## src/rtl/aud_transport_if.sv

```systemverilog
// Transport controller bus: key/switch/codec inputs in, AudDSP/AudRecorder/AudPlayer controls out.
interface aud_transport_if #(
   parameter int ADDR_W  = 20,
   parameter int SPEED_W = 4,
   parameter int TIME_W  = 8
);
   logic               i_key_play, i_key_rec, i_key_stop;
   logic [SPEED_W-1:0] i_speed;
   logic               i_fast, i_slow_0, i_slow_1;
   logic               i_loop;
   logic               i_daclrck, i_adclrck;
   logic               i_i2c_finished;
   logic [ADDR_W-1:0]  i_play_addr, i_rec_addr;
   logic [2:0]         o_state;
   logic               o_i2c_start;
   logic               o_dsp_start, o_dsp_pause, o_dsp_stop;
   logic               o_rec_start, o_rec_pause, o_rec_stop;
   logic               o_player_en;
   logic [SPEED_W-1:0] o_speed;
   logic [2:0]         o_mode;
   logic [ADDR_W-1:0]  o_rec_len;
   logic [TIME_W-1:0]  o_play_sec, o_rec_sec;

   modport slave (
      input  i_key_play, i_key_rec, i_key_stop, i_speed, i_fast, i_slow_0, i_slow_1,
             i_loop, i_daclrck, i_adclrck, i_i2c_finished, i_play_addr, i_rec_addr,
      output o_state, o_i2c_start, o_dsp_start, o_dsp_pause, o_dsp_stop,
             o_rec_start, o_rec_pause, o_rec_stop, o_player_en, o_speed, o_mode,
             o_rec_len, o_play_sec, o_rec_sec
   );

   modport master (
      output i_key_play, i_key_rec, i_key_stop, i_speed, i_fast, i_slow_0, i_slow_1,
             i_loop, i_daclrck, i_adclrck, i_i2c_finished, i_play_addr, i_rec_addr,
      input  o_state, o_i2c_start, o_dsp_start, o_dsp_pause, o_dsp_stop,
             o_rec_start, o_rec_pause, o_rec_stop, o_player_en, o_speed, o_mode,
             o_rec_len, o_play_sec, o_rec_sec
   );
endinterface

```

## src/rtl/aud_transport_ctrl.sv

```systemverilog
// Audio transport FSM: I2C bring-up, record/play/pause/stop arbitration, loop restart,
// recorded-length latch and speed-scaled seconds counters, all on the codec bit clock.
module aud_transport_ctrl #(
   parameter int              ADDR_W        = 20,
   parameter int              SPEED_W       = 4,
   parameter int              MAX_SPEED     = 8,
   parameter int              TICKS_PER_SEC = 12000000,
   parameter int              TIME_W        = 8,
   parameter logic [ADDR_W-1:0] INIT_LEN    = '1
) (
   input logic              i_AUD_BCLK,
   input logic              i_rst_n,
   aud_transport_if.slave   bus
);
   localparam int ACC_W = $clog2(TICKS_PER_SEC + MAX_SPEED);
   localparam logic [ACC_W-1:0] TPS = ACC_W'(TICKS_PER_SEC);

   typedef enum logic [2:0] {
      S_I2C = 3'd0, S_IDLE = 3'd1, S_PLAY = 3'd2, S_PLAY_PAUSE = 3'd3,
      S_REC = 3'd4, S_REC_PAUSE = 3'd5
   } state_t;

   state_t             state_q, state_d;
   logic               restart_q, restart_d;
   logic [ADDR_W-1:0]  rec_len_q, rec_len_d;
   logic [ACC_W-1:0]   play_acc_q, play_acc_d, rec_acc_q, rec_acc_d;
   logic [TIME_W-1:0]  play_sec_q, play_sec_d, rec_sec_q, rec_sec_d;
   logic [SPEED_W-1:0] sub_q, sub_d, spd_q, spd;
   logic [ACC_W-1:0]   play_sum, rec_sum, play_inc;
   logic               play_end, tick_slow;

   always_comb begin
      spd = bus.i_speed;
      if (bus.i_speed == '0)                         spd = SPEED_W'(1);
      else if (bus.i_speed > SPEED_W'(MAX_SPEED))    spd = SPEED_W'(MAX_SPEED);
   end

   assign play_end = (bus.i_play_addr >= rec_len_q);

   always_ff @(posedge i_AUD_BCLK or negedge i_rst_n)
      if (!i_rst_n) state_q <= S_I2C;
      else          state_q <= state_d;

   // key_stop first, then end-of-data, then the play/rec toggles
   always_comb begin
      state_d   = state_q;
      restart_d = 1'b0;
      case (state_q)
         S_I2C:  if (bus.i_i2c_finished) state_d = S_IDLE;
         S_IDLE: begin
            if (bus.i_key_rec)                                state_d = S_REC;
            else if (bus.i_key_play && rec_len_q != '0)       state_d = S_PLAY;
         end
         S_PLAY: begin
            if (bus.i_key_stop)        state_d = S_IDLE;
            else if (play_end) begin
               if (bus.i_loop)         restart_d = !restart_q;
               else                    state_d = S_IDLE;
            end
            else if (bus.i_key_play)   state_d = S_PLAY_PAUSE;
         end
         S_PLAY_PAUSE: begin
            if (bus.i_key_stop)        state_d = S_IDLE;
            else if (bus.i_key_play)   state_d = S_PLAY;
         end
         S_REC: begin
            if (bus.i_key_stop)              state_d = S_IDLE;
            else if (bus.i_rec_addr == '1)   state_d = S_IDLE;
            else if (bus.i_key_rec)          state_d = S_REC_PAUSE;
         end
         S_REC_PAUSE: begin
            if (bus.i_key_stop)        state_d = S_IDLE;
            else if (bus.i_key_rec)    state_d = S_REC;
         end
         default: state_d = S_I2C;
      endcase
   end

   always_comb begin
      bus.o_state     = state_q;
      bus.o_i2c_start = (state_q == S_I2C);
      bus.o_dsp_start = (state_q == S_PLAY) && !bus.i_daclrck;
      bus.o_dsp_pause = (state_q == S_PLAY_PAUSE) && !bus.i_daclrck;
      bus.o_dsp_stop  = (state_q == S_IDLE) || restart_q;
      bus.o_player_en = (state_q == S_PLAY) && !restart_q;
      bus.o_rec_start = (state_q == S_REC) && bus.i_adclrck;
      bus.o_rec_pause = (state_q == S_REC_PAUSE) && !bus.i_adclrck;
      bus.o_rec_stop  = (state_q == S_IDLE);
      bus.o_speed     = spd;
      bus.o_mode      = bus.i_fast ? 3'b100 : (bus.i_slow_0 ? 3'b010 : 3'b001);
      bus.o_rec_len   = rec_len_q;
      bus.o_play_sec  = play_sec_q;
      bus.o_rec_sec   = rec_sec_q;
   end

   always_comb begin
      rec_len_d = rec_len_q;
      if ((state_q == S_REC || state_q == S_REC_PAUSE) && state_d == S_IDLE)
         rec_len_d = bus.i_rec_addr;
   end

   // Slow modes feed one tick every o_speed cycles via sub_q; fast adds o_speed per cycle
   always_comb begin
      play_acc_d = play_acc_q;
      play_sec_d = play_sec_q;
      sub_d      = sub_q;
      tick_slow  = (sub_q >= spd);
      play_inc   = bus.i_fast ? ACC_W'(spd) : ACC_W'(tick_slow);
      play_sum   = play_acc_q + play_inc;
      if (state_q == S_PLAY && !restart_q) begin
         if (!bus.i_fast) sub_d = tick_slow ? SPEED_W'(1) : sub_q + SPEED_W'(1);
         if (play_sum >= TPS) begin
            play_acc_d = play_sum - TPS;
            if (play_sec_q != '1) play_sec_d = play_sec_q + TIME_W'(1);
         end else
            play_acc_d = play_sum;
      end
      if (spd != spd_q) sub_d = SPEED_W'(1);
      if (state_d == S_IDLE || restart_d) begin
         play_acc_d = '0;
         play_sec_d = '0;
      end
   end

   always_comb begin
      rec_acc_d = rec_acc_q;
      rec_sec_d = rec_sec_q;
      rec_sum   = rec_acc_q + ACC_W'(1);
      if (state_q == S_IDLE && state_d == S_REC) begin
         rec_acc_d = '0;
         rec_sec_d = '0;
      end else if (state_q == S_REC) begin
         if (rec_sum >= TPS) begin
            rec_acc_d = rec_sum - TPS;
            if (rec_sec_q != '1) rec_sec_d = rec_sec_q + TIME_W'(1);
         end else
            rec_acc_d = rec_sum;
      end
   end

   always_ff @(posedge i_AUD_BCLK or negedge i_rst_n)
      if (!i_rst_n) begin
         restart_q  <= 1'b0;
         rec_len_q  <= INIT_LEN;
         play_acc_q <= '0;
         play_sec_q <= '0;
         rec_acc_q  <= '0;
         rec_sec_q  <= '0;
         sub_q      <= SPEED_W'(1);
         spd_q      <= SPEED_W'(1);
      end else begin
         restart_q  <= restart_d;
         rec_len_q  <= rec_len_d;
         play_acc_q <= play_acc_d;
         play_sec_q <= play_sec_d;
         rec_acc_q  <= rec_acc_d;
         rec_sec_q  <= rec_sec_d;
         sub_q      <= sub_d;
         spd_q      <= spd;
      end
endmodule

```

## src/flat_wrapper.sv

```systemverilog
// flat-port wrapper written by rule: the top's interface ports become plain ports
module aud_transport_ctrl_flat 
#(
   parameter int              ADDR_W        = 20,
   parameter int              SPEED_W       = 4,
   parameter int              MAX_SPEED     = 8,
   parameter int              TICKS_PER_SEC = 12000000,
   parameter int              TIME_W        = 8,
   parameter logic [ADDR_W-1:0] INIT_LEN    = '1
)
  (i_AUD_BCLK, i_rst_n, bus_i_key_play, bus_i_key_rec, bus_i_key_stop, bus_i_speed, bus_i_fast, bus_i_slow_0, bus_i_slow_1, bus_i_loop, bus_i_daclrck, bus_i_adclrck, bus_i_i2c_finished, bus_i_play_addr, bus_i_rec_addr, bus_o_state, bus_o_i2c_start, bus_o_dsp_start, bus_o_dsp_pause, bus_o_dsp_stop, bus_o_rec_start, bus_o_rec_pause, bus_o_rec_stop, bus_o_player_en, bus_o_speed, bus_o_mode, bus_o_rec_len, bus_o_play_sec, bus_o_rec_sec);
  aud_transport_if #(.ADDR_W(ADDR_W), .SPEED_W(SPEED_W), .TIME_W(TIME_W)) bus_i ();
  input logic i_AUD_BCLK;
  input logic i_rst_n;
  input wire logic [$bits(bus_i.i_key_play)-1:0] bus_i_key_play;
  input wire logic [$bits(bus_i.i_key_rec)-1:0] bus_i_key_rec;
  input wire logic [$bits(bus_i.i_key_stop)-1:0] bus_i_key_stop;
  input wire logic [$bits(bus_i.i_speed)-1:0] bus_i_speed;
  input wire logic [$bits(bus_i.i_fast)-1:0] bus_i_fast;
  input wire logic [$bits(bus_i.i_slow_0)-1:0] bus_i_slow_0;
  input wire logic [$bits(bus_i.i_slow_1)-1:0] bus_i_slow_1;
  input wire logic [$bits(bus_i.i_loop)-1:0] bus_i_loop;
  input wire logic [$bits(bus_i.i_daclrck)-1:0] bus_i_daclrck;
  input wire logic [$bits(bus_i.i_adclrck)-1:0] bus_i_adclrck;
  input wire logic [$bits(bus_i.i_i2c_finished)-1:0] bus_i_i2c_finished;
  input wire logic [$bits(bus_i.i_play_addr)-1:0] bus_i_play_addr;
  input wire logic [$bits(bus_i.i_rec_addr)-1:0] bus_i_rec_addr;
  output wire logic [$bits(bus_i.o_state)-1:0] bus_o_state;
  output wire logic [$bits(bus_i.o_i2c_start)-1:0] bus_o_i2c_start;
  output wire logic [$bits(bus_i.o_dsp_start)-1:0] bus_o_dsp_start;
  output wire logic [$bits(bus_i.o_dsp_pause)-1:0] bus_o_dsp_pause;
  output wire logic [$bits(bus_i.o_dsp_stop)-1:0] bus_o_dsp_stop;
  output wire logic [$bits(bus_i.o_rec_start)-1:0] bus_o_rec_start;
  output wire logic [$bits(bus_i.o_rec_pause)-1:0] bus_o_rec_pause;
  output wire logic [$bits(bus_i.o_rec_stop)-1:0] bus_o_rec_stop;
  output wire logic [$bits(bus_i.o_player_en)-1:0] bus_o_player_en;
  output wire logic [$bits(bus_i.o_speed)-1:0] bus_o_speed;
  output wire logic [$bits(bus_i.o_mode)-1:0] bus_o_mode;
  output wire logic [$bits(bus_i.o_rec_len)-1:0] bus_o_rec_len;
  output wire logic [$bits(bus_i.o_play_sec)-1:0] bus_o_play_sec;
  output wire logic [$bits(bus_i.o_rec_sec)-1:0] bus_o_rec_sec;
  assign bus_i.i_key_play = bus_i_key_play;
  assign bus_i.i_key_rec = bus_i_key_rec;
  assign bus_i.i_key_stop = bus_i_key_stop;
  assign bus_i.i_speed = bus_i_speed;
  assign bus_i.i_fast = bus_i_fast;
  assign bus_i.i_slow_0 = bus_i_slow_0;
  assign bus_i.i_slow_1 = bus_i_slow_1;
  assign bus_i.i_loop = bus_i_loop;
  assign bus_i.i_daclrck = bus_i_daclrck;
  assign bus_i.i_adclrck = bus_i_adclrck;
  assign bus_i.i_i2c_finished = bus_i_i2c_finished;
  assign bus_i.i_play_addr = bus_i_play_addr;
  assign bus_i.i_rec_addr = bus_i_rec_addr;
  assign bus_o_state = bus_i.o_state;
  assign bus_o_i2c_start = bus_i.o_i2c_start;
  assign bus_o_dsp_start = bus_i.o_dsp_start;
  assign bus_o_dsp_pause = bus_i.o_dsp_pause;
  assign bus_o_dsp_stop = bus_i.o_dsp_stop;
  assign bus_o_rec_start = bus_i.o_rec_start;
  assign bus_o_rec_pause = bus_i.o_rec_pause;
  assign bus_o_rec_stop = bus_i.o_rec_stop;
  assign bus_o_player_en = bus_i.o_player_en;
  assign bus_o_speed = bus_i.o_speed;
  assign bus_o_mode = bus_i.o_mode;
  assign bus_o_rec_len = bus_i.o_rec_len;
  assign bus_o_play_sec = bus_i.o_play_sec;
  assign bus_o_rec_sec = bus_i.o_rec_sec;
  aud_transport_ctrl #(.ADDR_W(ADDR_W), .SPEED_W(SPEED_W), .MAX_SPEED(MAX_SPEED), .TICKS_PER_SEC(TICKS_PER_SEC), .TIME_W(TIME_W), .INIT_LEN(INIT_LEN)) u_core (.i_AUD_BCLK(i_AUD_BCLK), .i_rst_n(i_rst_n), .bus(bus_i));
endmodule
```

## config.mk

```make
export PLATFORM = ihp-sg13g2
export DESIGN_NAME = aud_transport_ctrl_flat
export DESIGN_NICKNAME = d
export VERILOG_FILES = /design/src/rtl/aud_transport_if.sv /design/src/rtl/aud_transport_ctrl.sv /design/src/flat_wrapper.sv
export SDC_FILE = /design/constraint.sdc
export NUM_CORES = 1
export LEC_CHECK = 0
export BUFFER_PORTS_ARGS = -buffer_cell sg13g2_buf_2
export CAP_MARGIN = 25
export CORE_AREA = 18 18 172 175
export DETAILED_ROUTE_END_ITERATION = 6
export DIE_AREA = 0 0 190 193
export PLACE_DENSITY = 0.77
export RECOVER_POWER = 100
export SYNTH_ARGS = -nofsm -noshare
export SYNTH_HDL_FRONTEND = slang
export SYNTH_SLANG_ARGS = --single-unit
export TNS_END_PERCENT = 30
```

## constraint.sdc

```tcl
create_clock -name i_AUD_BCLK -period 3.88 [get_ports i_AUD_BCLK]
set_input_delay 0.776 -clock i_AUD_BCLK [delete_from_list [all_inputs] [get_ports i_AUD_BCLK]]
set_output_delay 0.776 -clock i_AUD_BCLK [all_outputs]
set_load 0.02 [all_outputs]
```

Word-level counts from Yosys, hierarchy flattened
Index checks and enable logic that the tools add are counted.
{ "word_totals": {"mem_count": 0, "input_bits": 56, "mem_bits_ro": 0, "latch_bits": 0, "ramBits": 0, "ff_bits": 96, "output_inout_bits": 54, "word_cells": 102} }
{ "op_classes": {"addsub": 7, "reduce_logical": 27, "shift": 0, "n_mux": 42, "order_cmp": 5, "n_eq_ne": 12, "n_mul": 0, "div_mod_pow": 0, "bitwise": 0} }
{ "ops": {"columns": ["operator", "count"], "rows": [
  ["2-to-1 mux 24 bit", 6],
  ["2-to-1 mux 8 bit", 8],
  [">= comparator 24 bit, second input constant", 2],
  ["subtractor 24 bit, second input constant", 2],
  ["2-to-1 mux 3 bit", 15],
  ["2-to-1 mux 4 bit", 7],
  ["adder 24 x 1 -> 24 bit, second input constant", 1],
  ["adder 24 bit", 1],
  ["equality test 20 bit, second input constant", 1],
  [">= comparator 20 bit", 1],
  ["nonzero test 20 bit", 1],
  ["case mux 3 bit (6 select lines)", 1],
  ["adder 8 x 1 -> 8 bit, second input constant", 2],
  ["!= test 8 bit, second input constant", 2],
  ["nonzero test 2 bit", 7],
  ["equality test 3 bit, second input constant", 3],
  ["logical AND 1 bit", 8],
  ["equality test 3 x 1 -> 1 bit, second input constant", 2],
  ["equality test 3 x 2 -> 1 bit, second input constant", 2],
  ["AND reduction 3 bit", 2],
  ["adder 4 x 1 -> 4 bit, second input constant", 1],
  [">= comparator 4 bit", 1],
  ["> comparator 4 bit, second input constant", 1],
  ["logical NOT 4 bit", 1],
  ["8 further kinds", 15]
]} }

Depth between registers and ports, before layout
Gate-level depths: netlist of run 1.
{ "depth": {"ltp_word": 10, "mapped_depth": 14, "mapped_depth_nobuf": 10} }

Worst setup path after synthesis of run 1
No wires, ideal clock.
{ "synth_path": {"path_kind": "input to register", "start": "input port bus_i_speed[1]", "end": "register u_core.play_sec_q[3] (netlist: u_core.bus.o_play_sec[3])", "path_buffers": 3, "slack_ns": 1.452, "setup_ns": 0.122, "arrival_time_ns": 2.305, "required_time_ns": 3.758, "path_stages": 13, "path_cell_list": "buf_4 -> nor4_1 -> or4_1 -> nor4_2 -> a221oi_1 -> or4_1 -> a221oi_1 -> buf_2 -> and2_1 -> buf_4 -> nand4_1 -> xor2_1 -> nor2_1"} }
{ "synth_between": {"elab_chain_cells": 9, "elab_cells_between_ends": 10, "cone_classes": "add/sub: 1; order compare: 3; mux: 3; reduce/logical: 3"} }
{ "synth_rtl": {"columns": ["element", "line_no", "rtl"], "rows": [
  ["start: declaration", "flat_wrapper.sv:18", "input wire logic [$bits(bus_i.i_speed)-1:0] bus_i_speed;"],
  ["> comparator 4 bit", "aud_transport_ctrl.sv:35", "else if (bus.i_speed > SPEED_W'(MAX_SPEED)) spd = SPEED_W'(MAX_SPEED);"],
  ["2-to-1 mux 4 bit", "aud_transport_ctrl.sv:35", null],
  ["2-to-1 mux 4 bit *", "aud_transport_ctrl.sv:34", "if (bus.i_speed == '0) spd = SPEED_W'(1);"],
  [">= comparator 4 bit", "aud_transport_ctrl.sv:107", "tick_slow = (sub_q >= spd);"],
  ["2-to-1 mux 4 bit *", "aud_transport_ctrl.sv:108", "play_inc = bus.i_fast ? ACC_W'(spd) : ACC_W'(tick_slow);"],
  ["adder 24 bit *", "aud_transport_ctrl.sv:109", "play_sum = play_acc_q + play_inc;"],
  [">= comparator 24 bit *", "aud_transport_ctrl.sv:112", "if (play_sum >= TPS) begin"],
  ["nonzero test 2 bit (no source line) *", null, null],
  ["AND reduction 3 bit (no source line) *", null, null],
  ["end signal: assignment", "aud_transport_ctrl.sv:155", "play_sec_q <= play_sec_d;"],
  ["end: declaration", "aud_transport_ctrl.sv:27", "logic [TIME_W-1:0] play_sec_q, play_sec_d, rec_sec_q, rec_sec_d;"]
]} }
Mark *: on every way between the ends. The rest lies on a longest branch, timed or not.
A chain may end at the register's enable or synchronous reset.

Worst setup path after layout of run 1
{ "layout_path": {"start": "input port bus_i_speed[3]", "end": "register u_core.play_acc_q[17]"} }
{ "layout_between": {"elab_chain_cells": 10, "elab_cells_between_ends": 12, "cone_classes": "add/sub: 2; order compare: 3; mux: 6; reduce/logical: 1"} }
{ "layout_rtl": {"columns": ["element", "line_no", "rtl"], "rows": [
  ["> comparator 4 bit", "aud_transport_ctrl.sv:35", null],
  ["2-to-1 mux 4 bit", "aud_transport_ctrl.sv:35", null],
  ["2-to-1 mux 4 bit *", "aud_transport_ctrl.sv:34", null],
  [">= comparator 4 bit", "aud_transport_ctrl.sv:107", null],
  ["2-to-1 mux 4 bit *", "aud_transport_ctrl.sv:108", null],
  ["adder 24 bit *", "aud_transport_ctrl.sv:109", null],
  ["subtractor 24 bit / >= comparator 24 bit (equally long branches)", "aud_transport_ctrl.sv:113, aud_transport_ctrl.sv:112", null],
  ["2-to-1 mux 24 bit *", "aud_transport_ctrl.sv:112", null],
  ["2-to-1 mux 24 bit *", "aud_transport_ctrl.sv:110", "if (state_q == S_PLAY && !restart_q) begin"],
  ["2-to-1 mux 24 bit *", "aud_transport_ctrl.sv:119", "if (state_d == S_IDLE || restart_d) begin"],
  ["end signal: assignment", "aud_transport_ctrl.sv:154", "play_acc_q <= play_acc_d;"],
  ["end: declaration", "aud_transport_ctrl.sv:26", "logic [ACC_W-1:0] play_acc_q, play_acc_d, rec_acc_q, rec_acc_d;"]
]} }
Mark *: on every way between the ends. The rest lies on a longest branch, timed or not. The select of a mux whose other input is x is not followed.

==> results of run 1 <==
-- sequential cells by signal, summed over array words and instances (netlist names) --
signal	count
u_core.spd_q	4
u_core.bus.o_rec_sec	8
u_core.play_acc_q	24
u_core.rec_acc_q	24
u_core.bus.o_state	3
u_core.sub_q	4
u_core.restart_q	1
u_core.bus.o_rec_len	20
u_core.bus.o_play_sec	8
-- worst max-delay path by stage --
| stage | startpoint | endpoint | slack (ns) |
|---|---|---|---|
| 6_report | bus_i_speed[3] | u_core.play_acc_q[17] | 0.96 |
| 5_1_grt | bus_i_speed[3] | u_core.play_acc_q[17] | 0.72 |
| 4_1_cts | bus_i_speed[3] | u_core.play_acc_q[13] | 1.02 |
| 3_5_place_dp | bus_i_speed[3] | u_core.play_acc_q[12] | 0.71 |
| 3_3_place_gp | bus_i_speed[3] | u_core.play_acc_q[12] | 0.76 |
| 2_1_floorplan | bus_i_speed[1] | u_core.bus.o_play_sec[3] | 1.45 |
-- cell usage in the layout, fill, tap and decap left out, drive strengths merged --
master | Yosys | layout
a21o | 21 | 21
nand3 | 38 | 38
buf | 54 | 169
nand4 | 25 | 25
nand2b | 19 | 19
or3 | 10 | 10
a221oi | 11 | 11
xnor2 | 18 | 18
nor2b | 6 | 6
inv | 59 | 59
and2 | 25 | 25
mux2 | 9 | 9
a22oi | 11 | 11
o21ai | 96 | 96
a21oi | 44 | 44
nor2 | 78 | 78
or2 | 16 | 16
nor4 | 11 | 11
and4 | 7 | 7
nor3 | 28 | 28
and3 | 10 | 10
xor2 | 18 | 18
nand2 | 83 | 83
dfrbpq | 96 | 96
or4 | 2 | 2
nand3b | 10 | 10
-- layout make-up --
class,count,share of cell area
flip-flops and latches,96,0.368
repair buffers,152,0.0934
inverters,59,0.0252
multi-input cells,596,0.454
clock buffers,17,0.0587
-- power by group --
| group | switching [mW] | internal [mW] |
|---|---|---|
| combinational | 0.564 | 0.277 |
| clock | 0.286 | 0.617 |
| sequential | 0.113 | 1.54 |
-- layer usage --
layer,part of all wire,global-route usage,wire [microns],vias up
Metal4,0.024,0,521,0
Metal1,-,-,-,3067
Metal3,0.46,0.132,9820,119
Metal5,0,0,0,-
Metal2,0.52,0.194,11100,2588
-- kinds of logic after synthesis --
family,synth area share
buf+inv,0.0773
mux,0.0143
xor+xnor,0.0457
compound gates,0.159
flops,0.411
simple gates,0.292
==> results.md, run 1 <==
* F_max at approximately 0.34 GHz
* Total power at around 3.4 mW
* Data required, critical path at just over 4 ns
* CTS clk-pin slew, worst paths at ~0.030 ns
* Fillers at 1388
* Max-cap viol count at 0
* Outcome: finished with violations
* Worst reg2reg setup slack at around 1.4 ns
* Post-synth top area cell: dfrbpq_1
* # nets final at just under 1000
* Buffers on Ports at 108
* Clock Skews at between 0.009 and 0.01 ns
* Most common library cells after synthesis: dfrbpq_1 (96), o21ai_1 (96), nand2_1 (82)
* Share of post-route cells with drive strength above 1 at 0.0772
* Critical-path cell list: buf_1 -> buf_1 -> nand3b_1 -> nand3_1 -> a221oi_1 -> a221oi_1 -> or4_1 -> a221oi_1 -> buf_1 -> buf_1 -> a21oi_1 -> nor3_1 -> o21ai_1 -> a21o_1
* Via count at 5774
* Htree depth at 4
* CTS Root Cell: buf_8
* Slew margin rel. at 0.757
* Sequential cell area at around 0.0047 sq mm
* # resized after CTS at 0
* Layout Cells excl Fill at 920
* Core Util, Final at 0.536
* Post-Syn Instances at between 800 and 900
* Row cnt at roughly 40
* Post-synth top area share at 0.411
* Clock period minus worst slack at 2.92 ns
* Postcts setup bufs at 0
* Synthesized area per cell at ~14 sq um
* RR Endpoint: u_core.bus.o_rec_sec[5]
* CP Launch Type: input pin
* Reg2reg start: u_core.rec_acc_q[5]
* Routability cong. at ~0.5
* Multi-input logic area at 0.00580 sq mm
* Fin Hold WS at around 0.3 ns
* Placed cells at between 900 and 1000
* Final setup vio count at 0
* Synth unique cells at 36
* Vias per inst at ~6.3
* CTS Buffer Depth at 2
* WP data arrival at slightly above 3 ns
* Initial Utilization at 0.480
* Period utilisation layout at 0.752
* Pre-CTS WS at 0.706 ns
* Leak pwr at 746 nW
* Min-delay src: u_core.rec_acc_q[11]
* TritonCTS clock tree: done
* R2R depth at 10
* Slew Limit Fails at 0
* Max stage delay on crit path at roughly 0.39 ns
* ANT cells at 0
* Clock tree sinks at 96
* Setup total negative slack at 0 ns
* Drt pass-1 iters at 4
* Violated checks: max-fanout violations
* Final Hold Viols at 0
* Avg WL per Cell at around 23 microns
* Finished Cell Area at between 0.01 and 0.015 sq mm
* CP max-delay cell: a221oi_1
* CP Depth at 14
* ANT nets after route at 0
* Hold depth at 1
* Wire length of the first global-routing pass at between 30 and 40 mm
* Yosys warns at 1
* DRC violation count after routing at 0
* Synthesis-stage register bit count at 96
* WS Path Type: in2reg
* Max-fanout violation count at 1
* Worst-Margin Slew at approximately 0.6 ns
* End of the worst hold path: u_core.rec_acc_q[11]
* Synthesized Nets at ~860
* Die height at 193 microns
* Pin count of the biggest net entering global routing at 17
* Tapcells at 0
* Area of placed instances at approximately 0.012 sq mm
* Hold Buf Count CTS at 0
* Die footprint at between 0.03 and 0.04 sq mm
* Total track usage at 0.0796
* Detailed placement HPWL at between 15 and 20 mm
* Worst vdd ir at between 0.003 and 0.004 V
* I/O Pins at 110
* Fin worst setup slack at roughly 0.96 ns
* Grt ovf at 0
* Hold crit path type: reg2reg
* Worst Path Buf+Inv at 4
* Synth Cell Area at about 0.011 sq mm
* WL final at around 21 mm
* Core area at roughly 0.024 sq mm
* RSZ-0062 raised after global routing: no
* Pwr Density at between 200 and 300 mW/mm^2
* Synth Flop Type: dfrbpq_1
* CTS Buf Count at 17
* CP most frequent cell: buf_1
* Worst-Skew Late Latency at roughly 0.3 ns
* Vias in the first global route at approximately 5700
* Crit-path leading delay family: compound AO/OA/AOI/OAI gates
* Die W at between 150 and 200 microns
* Initial antenna violation count at 0
* Synth-to-Final Area Change at 11.6%
* DRT iter0 DRCs at 285
* Seq/Total Area, Yosys at 0.411
* Crit Path Max Fanout at 8
* Area contributors post-synth: dfrbpq_1 (41%), o21ai_1 (7.6%), nand2_1 (5.2%), nor2_1 (4.7%), a21oi_1 (3.4%)
* CP Capture Type: register
(Power assumes the default switching activity.)
==> run 2: changes to the inputs <==
--- a/config.mk
+++ b/config.mk
@@ -10,7 +10,7 @@
 export CORE_AREA = 18 18 172 175
 export DETAILED_ROUTE_END_ITERATION = 6
 export DIE_AREA = 0 0 190 193
-export PLACE_DENSITY = 0.77
+export PLACE_DENSITY = 0.79
 export RECOVER_POWER = 100
 export SYNTH_ARGS = -nofsm -noshare
 export SYNTH_HDL_FRONTEND = slang
==> constraint.sdc (replaced) <==
create_clock -name i_AUD_BCLK -period 2.5 [get_ports i_AUD_BCLK]
set_input_delay 0.5 -clock i_AUD_BCLK [delete_from_list [all_inputs] [get_ports i_AUD_BCLK]]
set_output_delay 0.5 -clock i_AUD_BCLK [all_outputs]
set_load 0.02 [all_outputs]
==> results.md, run 2 (same netlist as run 1, synthesis figures left out) <==
* Worst-Margin Slew at 0.354 ns (-0.254 ns)
* Metal4 WL at 429 microns (-18%)
* Synth-to-Final Area Change at 12.9%
* Die W at 190 microns (unchanged)
* Die footprint at 0.0367 sq mm (unchanged)
* Via count at 5835 (+1.1%)
* DRT iter0 DRCs at 298 (+4.6%)
* Period utilisation layout at 0.906
* Hold crit path type: reg2reg
* RSZ-0062 raised after global routing: no
* Core Util, Final at 0.542 (+0.00602)
* I/O Pins at 110 (unchanged)
* Initial antenna violation count at 0 (unchanged)
* Slew margin rel. at 0.859 (+0.101)
* Pin count of the biggest net entering global routing at 17 (unchanged)
* CTS Buffer Depth at 2 (unchanged)
* Initial Utilization at 0.480 (unchanged)
* Die height at 193 microns (unchanged)
* F_max at between 0.4 and 0.5 GHz
* Drt pass-1 iters at 5 (+1)
* Violated checks: max-fanout violations
* Worst vdd ir at 0.0101 V (+190%)
* Final setup vio count at 0 (unchanged)
* Max-cap viol count at 0 (unchanged)
* Wire length of the first global-routing pass at 35.8 mm (+3.7%)
* Pwr Density at 412 mW/mm^2 (+55%)
* DRC violation count after routing at 0 (unchanged)
* Worst-Skew Late Latency at 0.29 ns (about the same)
* Avg WL per Cell at 23.5 microns (+1.1%)
* WL final at 21.9 mm (+2.2%)
* Crit Path Max Fanout at 8 (unchanged)
* Detailed placement HPWL at 17.4 mm (+1.8%)
* # nets final at 988 (+1.0%)
* Routability cong. at 0.522 (+1.6%)
* CTS clk-pin slew, worst paths at 0.03 ns (about the same)
* CP Capture Type: register
* Postcts setup bufs at 0 (unchanged)
* Outcome: finished with violations
* Vias per inst at 6.27 (about the same)
* Hold Buf Count CTS at 0 (unchanged)
* Final Hold Viols at 0 (unchanged)
* Area of placed instances at 0.0123 sq mm (+1.1%)
* CP Launch Type: input pin
* Clock Skews at 0.00523 ns (-0.00395 ns)
* Metal2 wire length at 11.5 mm (+3.7%)
* WS Path Type: in2reg
* CTS Buf Count at 17 (unchanged)
* Slew Limit Fails at 0 (unchanged)
* Grt ovf at 0 (unchanged)
* Commonest non-fill, non-tap cell in the layout: buf_1
* WP data arrival at 2.43 ns (-0.67 ns)
* Clock period minus worst slack at about 2.3 ns
* ANT nets after route at 0 (unchanged)
* Share of post-route cells with drive strength above 1 at 0.0860 (+0.00885)
* Vias in the first global route at 5835 (+2.7%)
* Buffers on Ports at 108 (unchanged)
* Clock tree sinks at 96 (unchanged)
* Total track usage at 0.0815 (+0.00185)
* Metal3 routed WL at 9.97 mm (+1.6%)
* Data required, critical path at 2.66 ns (-1.40 ns)
* Leak pwr at 741 nW (-0.59%)
* Total power at 5.32 mW (+57%)
* ANT cells at 0 (unchanged)
* Tapcells at 0 (unchanged)
* Finished Cell Area at 0.0129 sq mm (+1.1%)
* Max-fanout violation count at 1 (unchanged)
* # resized after CTS at 0 (unchanged)
* Most frequent cells in the layout: buf_1 (106), o21ai_1 (96), dfrbpq_1 (96), nand2_1 (83), nor2_1 (77)
* Htree depth at 4 (unchanged)
* Core area at 0.0238 sq mm (unchanged)
* CTS Root Cell: buf_8
* Row cnt at 41 (unchanged)
* Worst reg2reg setup slack at 0.26 ns (-1.10 ns)
* TritonCTS clock tree: done
[run 2: cell types whose count changed in the layout (fill, tap and decap cells not counted), sizes merged]
cell / before / now
buf: 169 / 179
[run 2: worst paths after layout]
check	start	end	cells past startpoint
min	u_core.play_acc_q[18]	u_core.play_acc_q[18]	2
max in group asynchronous	i_rst_n	u_core.bus.o_rec_len[12]	4
min reg2reg	u_core.play_acc_q[18]	u_core.play_acc_q[18]	2
max reg2reg	u_core.bus.o_rec_len[15]	u_core.bus.o_rec_len[3]	11
max	bus_i_play_addr[15]	u_core.bus.o_rec_len[3]	12
min in group asynchronous	i_rst_n	u_core.rec_acc_q[2]	1
[run 2: per-stage QoR]
step,hold slack [ns],TNS [ns],std cells,setup slack (ns)
5_1_grt,0.318,0,930,0.0634
2_1_floorplan,0.271,0,805,0.348
3_5_place_dp,0.293,-0.0545,913,-0.0339
4_1_cts,0.303,0,930,0.281
3_3_place_gp,0.288,0,913,0.00496
6_report,0.299,0,930,0.236
[run 2: worst max-delay path, cell delays in order]
cell and delay [ns]:
buf_2 0.07, and2_1 0.07, nor4_1 0.20, a221oi_1 0.14
a221oi_1 0.15, o21ai_1 0.19, a221oi_1 0.23, and3_1 0.31
nand2b_1 0.15, buf_1 0.17, buf_1 0.15, o21ai_1 0.10
[run 2: where the power goes]
group          internal [mW]  switching (mW)
registers               2.39           0.168
clock network          0.956           0.442
logic                  0.459           0.905
[run 2: final cells by class]
cell class | count | area, sq um
Clock buffer | 17 | 749
Fill cell | 1379 | 10900
Inverter | 59 | 321
Multi-Input combinational cell | 596 | 5820
Sequential cell | 96 | 4700
Timing Repair Buffer | 162 | 1320
[run 2: routing by layer]
| layer | track usage | part of all wire | vias up |
|---|---|---|---|
| Metal1 | - | - | 3086 |
| Metal2 | 0.204 | 0.52 | 2654 |
| Metal3 | 0.131 | 0.46 | 95 |
| Metal4 | 0 | 0.020 | 0 |
| Metal5 | 0 | 0 | - |
==> run 3: changes to the inputs <==
--- a/config.mk
+++ b/config.mk
@@ -10,9 +10,9 @@
 export CORE_AREA = 18 18 172 175
 export DETAILED_ROUTE_END_ITERATION = 6
 export DIE_AREA = 0 0 190 193
-export PLACE_DENSITY = 0.79
+export PLACE_DENSITY = 0.77
 export RECOVER_POWER = 100
 export SYNTH_ARGS = -nofsm -noshare
 export SYNTH_HDL_FRONTEND = slang
 export SYNTH_SLANG_ARGS = --single-unit
-export TNS_END_PERCENT = 30
+export TNS_END_PERCENT = 50
==> constraint.sdc (replaced) <==
create_clock -name i_AUD_BCLK -period 2.85 [get_ports i_AUD_BCLK]
set_input_delay 0.57 -clock i_AUD_BCLK [delete_from_list [all_inputs] [get_ports i_AUD_BCLK]]
set_output_delay 0.57 -clock i_AUD_BCLK [all_outputs]
set_load 0.02 [all_outputs]
==> results.md, run 3 (same netlist as run 1, synthesis figures left out) <==
* RR Endpoint: u_core.bus.o_rec_sec[5]
* CTS Buf Count at 17 (unchanged)
* Worst reg2reg setup slack at 0.53 ns (+0.27 ns)
* Metal4 WL at 400 microns (-6.8%)
* Worst-Skew Late Latency at 0.29 ns (about the same)
* CP Depth at 12 (unchanged)
* Core area at 0.0238 sq mm (unchanged)
* Fillers at 1381 (+0.15%)
* WP data arrival at 2.57 ns (+0.14 ns)
* Drt pass-1 iters at 4 (-1)
* Initial antenna violation count at 0 (unchanged)
* Data required, critical path at 3.01 ns (+0.35 ns)
* # resized after CTS at 0 (unchanged)
* Max-fanout violation count at 1 (unchanged)
* Commonest non-fill, non-tap cell in the layout: buf_1
* Initial Utilization at 0.480 (unchanged)
* Worst vdd ir at 0.0195 V (+92%)
* I/O Pins at 110 (unchanged)
* Synth-to-Final Area Change at 11.9%
* Setup total negative slack at 0 ns (unchanged)
* Reg2reg start: u_core.rec_acc_q[0]
* WS Path Type: in2reg
* Worst Path Buf+Inv at 3 (unchanged)
* Critical-path cell list: buf_1 -> and2_1 -> nor4_1 -> a221oi_1 -> a221oi_1 -> o21ai_1 -> a221oi_1 -> and3_1 -> nand2b_1 -> buf_1 -> buf_1 -> o21ai_1
* Final Hold Viols at 0 (unchanged)
* Slew Limit Fails at 0 (unchanged)
* Detailed placement HPWL at 17.0 mm (-2.6%)
* F_max at 0.414 GHz
* Tapcells at 0 (unchanged)
* RSZ-0062 raised after global routing: no
* CTS Buffer Depth at 2 (unchanged)
* DRC violation count after routing at 0 (unchanged)
* Die footprint at 0.0367 sq mm (unchanged)
* CTS clk-pin slew, worst paths at 0.03 ns (about the same)
* R2R depth at 10 (-1)
* CP max-delay cell: and3_1
* Buffers on Ports at 108 (unchanged)
* Setup crit start: bus_i_play_addr[15]
* Pwr Density at 360 mW/mm^2 (-13%)
* Clock tree sinks at 96 (unchanged)
* Routability cong. at 0.516 (-1.2%)
* Finished Cell Area at 0.0128 sq mm (-0.83%)
* CTS Root Cell: buf_8
* Clock Skews at 0.00570 ns (+0.000475 ns)
* DRT iter0 DRCs at 306 (+2.7%)
* Worst-Margin Slew at 0.511 ns (+0.157 ns)
* # nets final at 982 (-0.61%)
* CP Capture Type: register
* Crit Path Max Fanout at 8 (unchanged)
* TritonCTS clock tree: done
* Violated checks: max-fanout violations
* Grt ovf at 0 (unchanged)
* Metal3 routed WL at 9.71 mm (-2.6%)
* Max stage delay on crit path at 0.28 ns (-0.03 ns)
* Via count at 5691 (-2.5%)
* Slew margin rel. at 0.796 (-0.0627)
* Leak pwr at 742 nW (about the same)
* Metal2 wire length at 11.3 mm (-1.5%)
* Total track usage at 0.0795 (-0.00199)
* Crit-path leading delay family: compound AO/OA/AOI/OAI gates
* Pin count of the biggest net entering global routing at 17 (unchanged)
* Die W at 190 microns (unchanged)
* Share of post-route cells with drive strength above 1 at 0.0790 (-0.00702)
* Row cnt at 41 (unchanged)
* Max-cap viol count at 0 (unchanged)
* Period utilisation layout at 0.847
* Vias per inst at 6.16 (-1.8%)
* Die height at 193 microns (unchanged)
* Area of placed instances at 0.0122 sq mm (-0.81%)
* ANT nets after route at 0 (unchanged)
* Most frequent cells in the layout: buf_1 (106), o21ai_1 (96), dfrbpq_1 (96), nand2_1 (83), nor2_1 (76)
* Htree depth at 4 (unchanged)
* WL final at 21.4 mm (-2.1%)
* Wire length of the first global-routing pass at 34.6 mm (-3.2%)
* CP Launch Type: input pin
* Vias in the first global route at 5617 (-3.7%)
* Clock period minus worst slack at between 2 and 2.5 ns
* Postcts setup bufs at 0 (unchanged)
* Hold crit path type: reg2reg
* Outcome: finished with violations
* ANT cells at 0 (unchanged)
* Avg WL per Cell at 23.2 microns (-1.4%)
* CP Capture Point: u_core.bus.o_rec_len[18]
* Hold Buf Count CTS at 0 (unchanged)
* Final setup vio count at 0 (unchanged)
[run 3: cell count changes in the layout (fill, tap and decap cells not counted), sizes merged]
cell  previous run  this run
buf            179       173
[run 3: worst min path at each step]
stage / slack [ns] / end / start / cells after the start
floorplan: 0.27 / u_core.rec_acc_q[12] / u_core.rec_acc_q[12] / 1
global placement: 0.29 / u_core.bus.o_play_sec[7] / u_core.bus.o_play_sec[7] / 2
detailed placement: 0.29 / u_core.bus.o_play_sec[7] / u_core.bus.o_play_sec[7] / 2
CTS: 0.30 / u_core.bus.o_play_sec[7] / u_core.bus.o_play_sec[7] / 2
global route: 0.32 / u_core.bus.o_play_sec[7] / u_core.bus.o_play_sec[7] / 2
finish: 0.30 / u_core.rec_acc_q[21] / u_core.rec_acc_q[21] / 2
[run 3: area by class of cell]
type                            count  area [sq um]  area share
Inverter                           59           321      0.0251
Clock buffer                       17           749      0.0585
Multi-Input combinational cell    596          5800       0.453
Sequential cell                    96          4700       0.367
Timing Repair Buffer              156          1220      0.0955
[run 3: worst register-to-register path, stage delays in order, from the launching register on]
cell	delay, ns
dfrbpq_1	0.22
nand4_1	0.29
nor4_2	0.40
nor4_1	0.11
o21ai_1	0.09
a221oi_1	0.26
nor3_1	0.25
and3_1	0.25
nand4_1	0.15
xor2_1	0.13
nor2_2	0.05
[run 3: layer usage]
metal   vias to the layer above  part of all wire  GRT usage
Metal5                        -           0.00019          0
Metal4                        2             0.019          0
Metal3                       84              0.45      0.129
Metal2                     2535              0.53      0.197
Metal1                     3070                 -          -
[run 3: where the power goes]
part | switching (mW) | total (mW) | internal, mW
Clock | 0.386 | 1.23 | 0.839
Combinational | 0.761 | 1.14 | 0.380
Sequential | 0.150 | 2.25 | 2.10
[run 3: metrics by stage]
stage                     setup WS [ns]   util  power, mW  std cells  hold WS, ns
final                             0.437  0.538       4.61        924        0.296
after detailed placement          0.262  0.513       3.45        907        0.291
after CTS                         0.590  0.544       4.70        924        0.299
after floorplan                   0.628      -       3.07        805        0.271
after global routing              0.188  0.538       4.85        924        0.316
after global placement            0.302  0.513       3.44        907        0.287
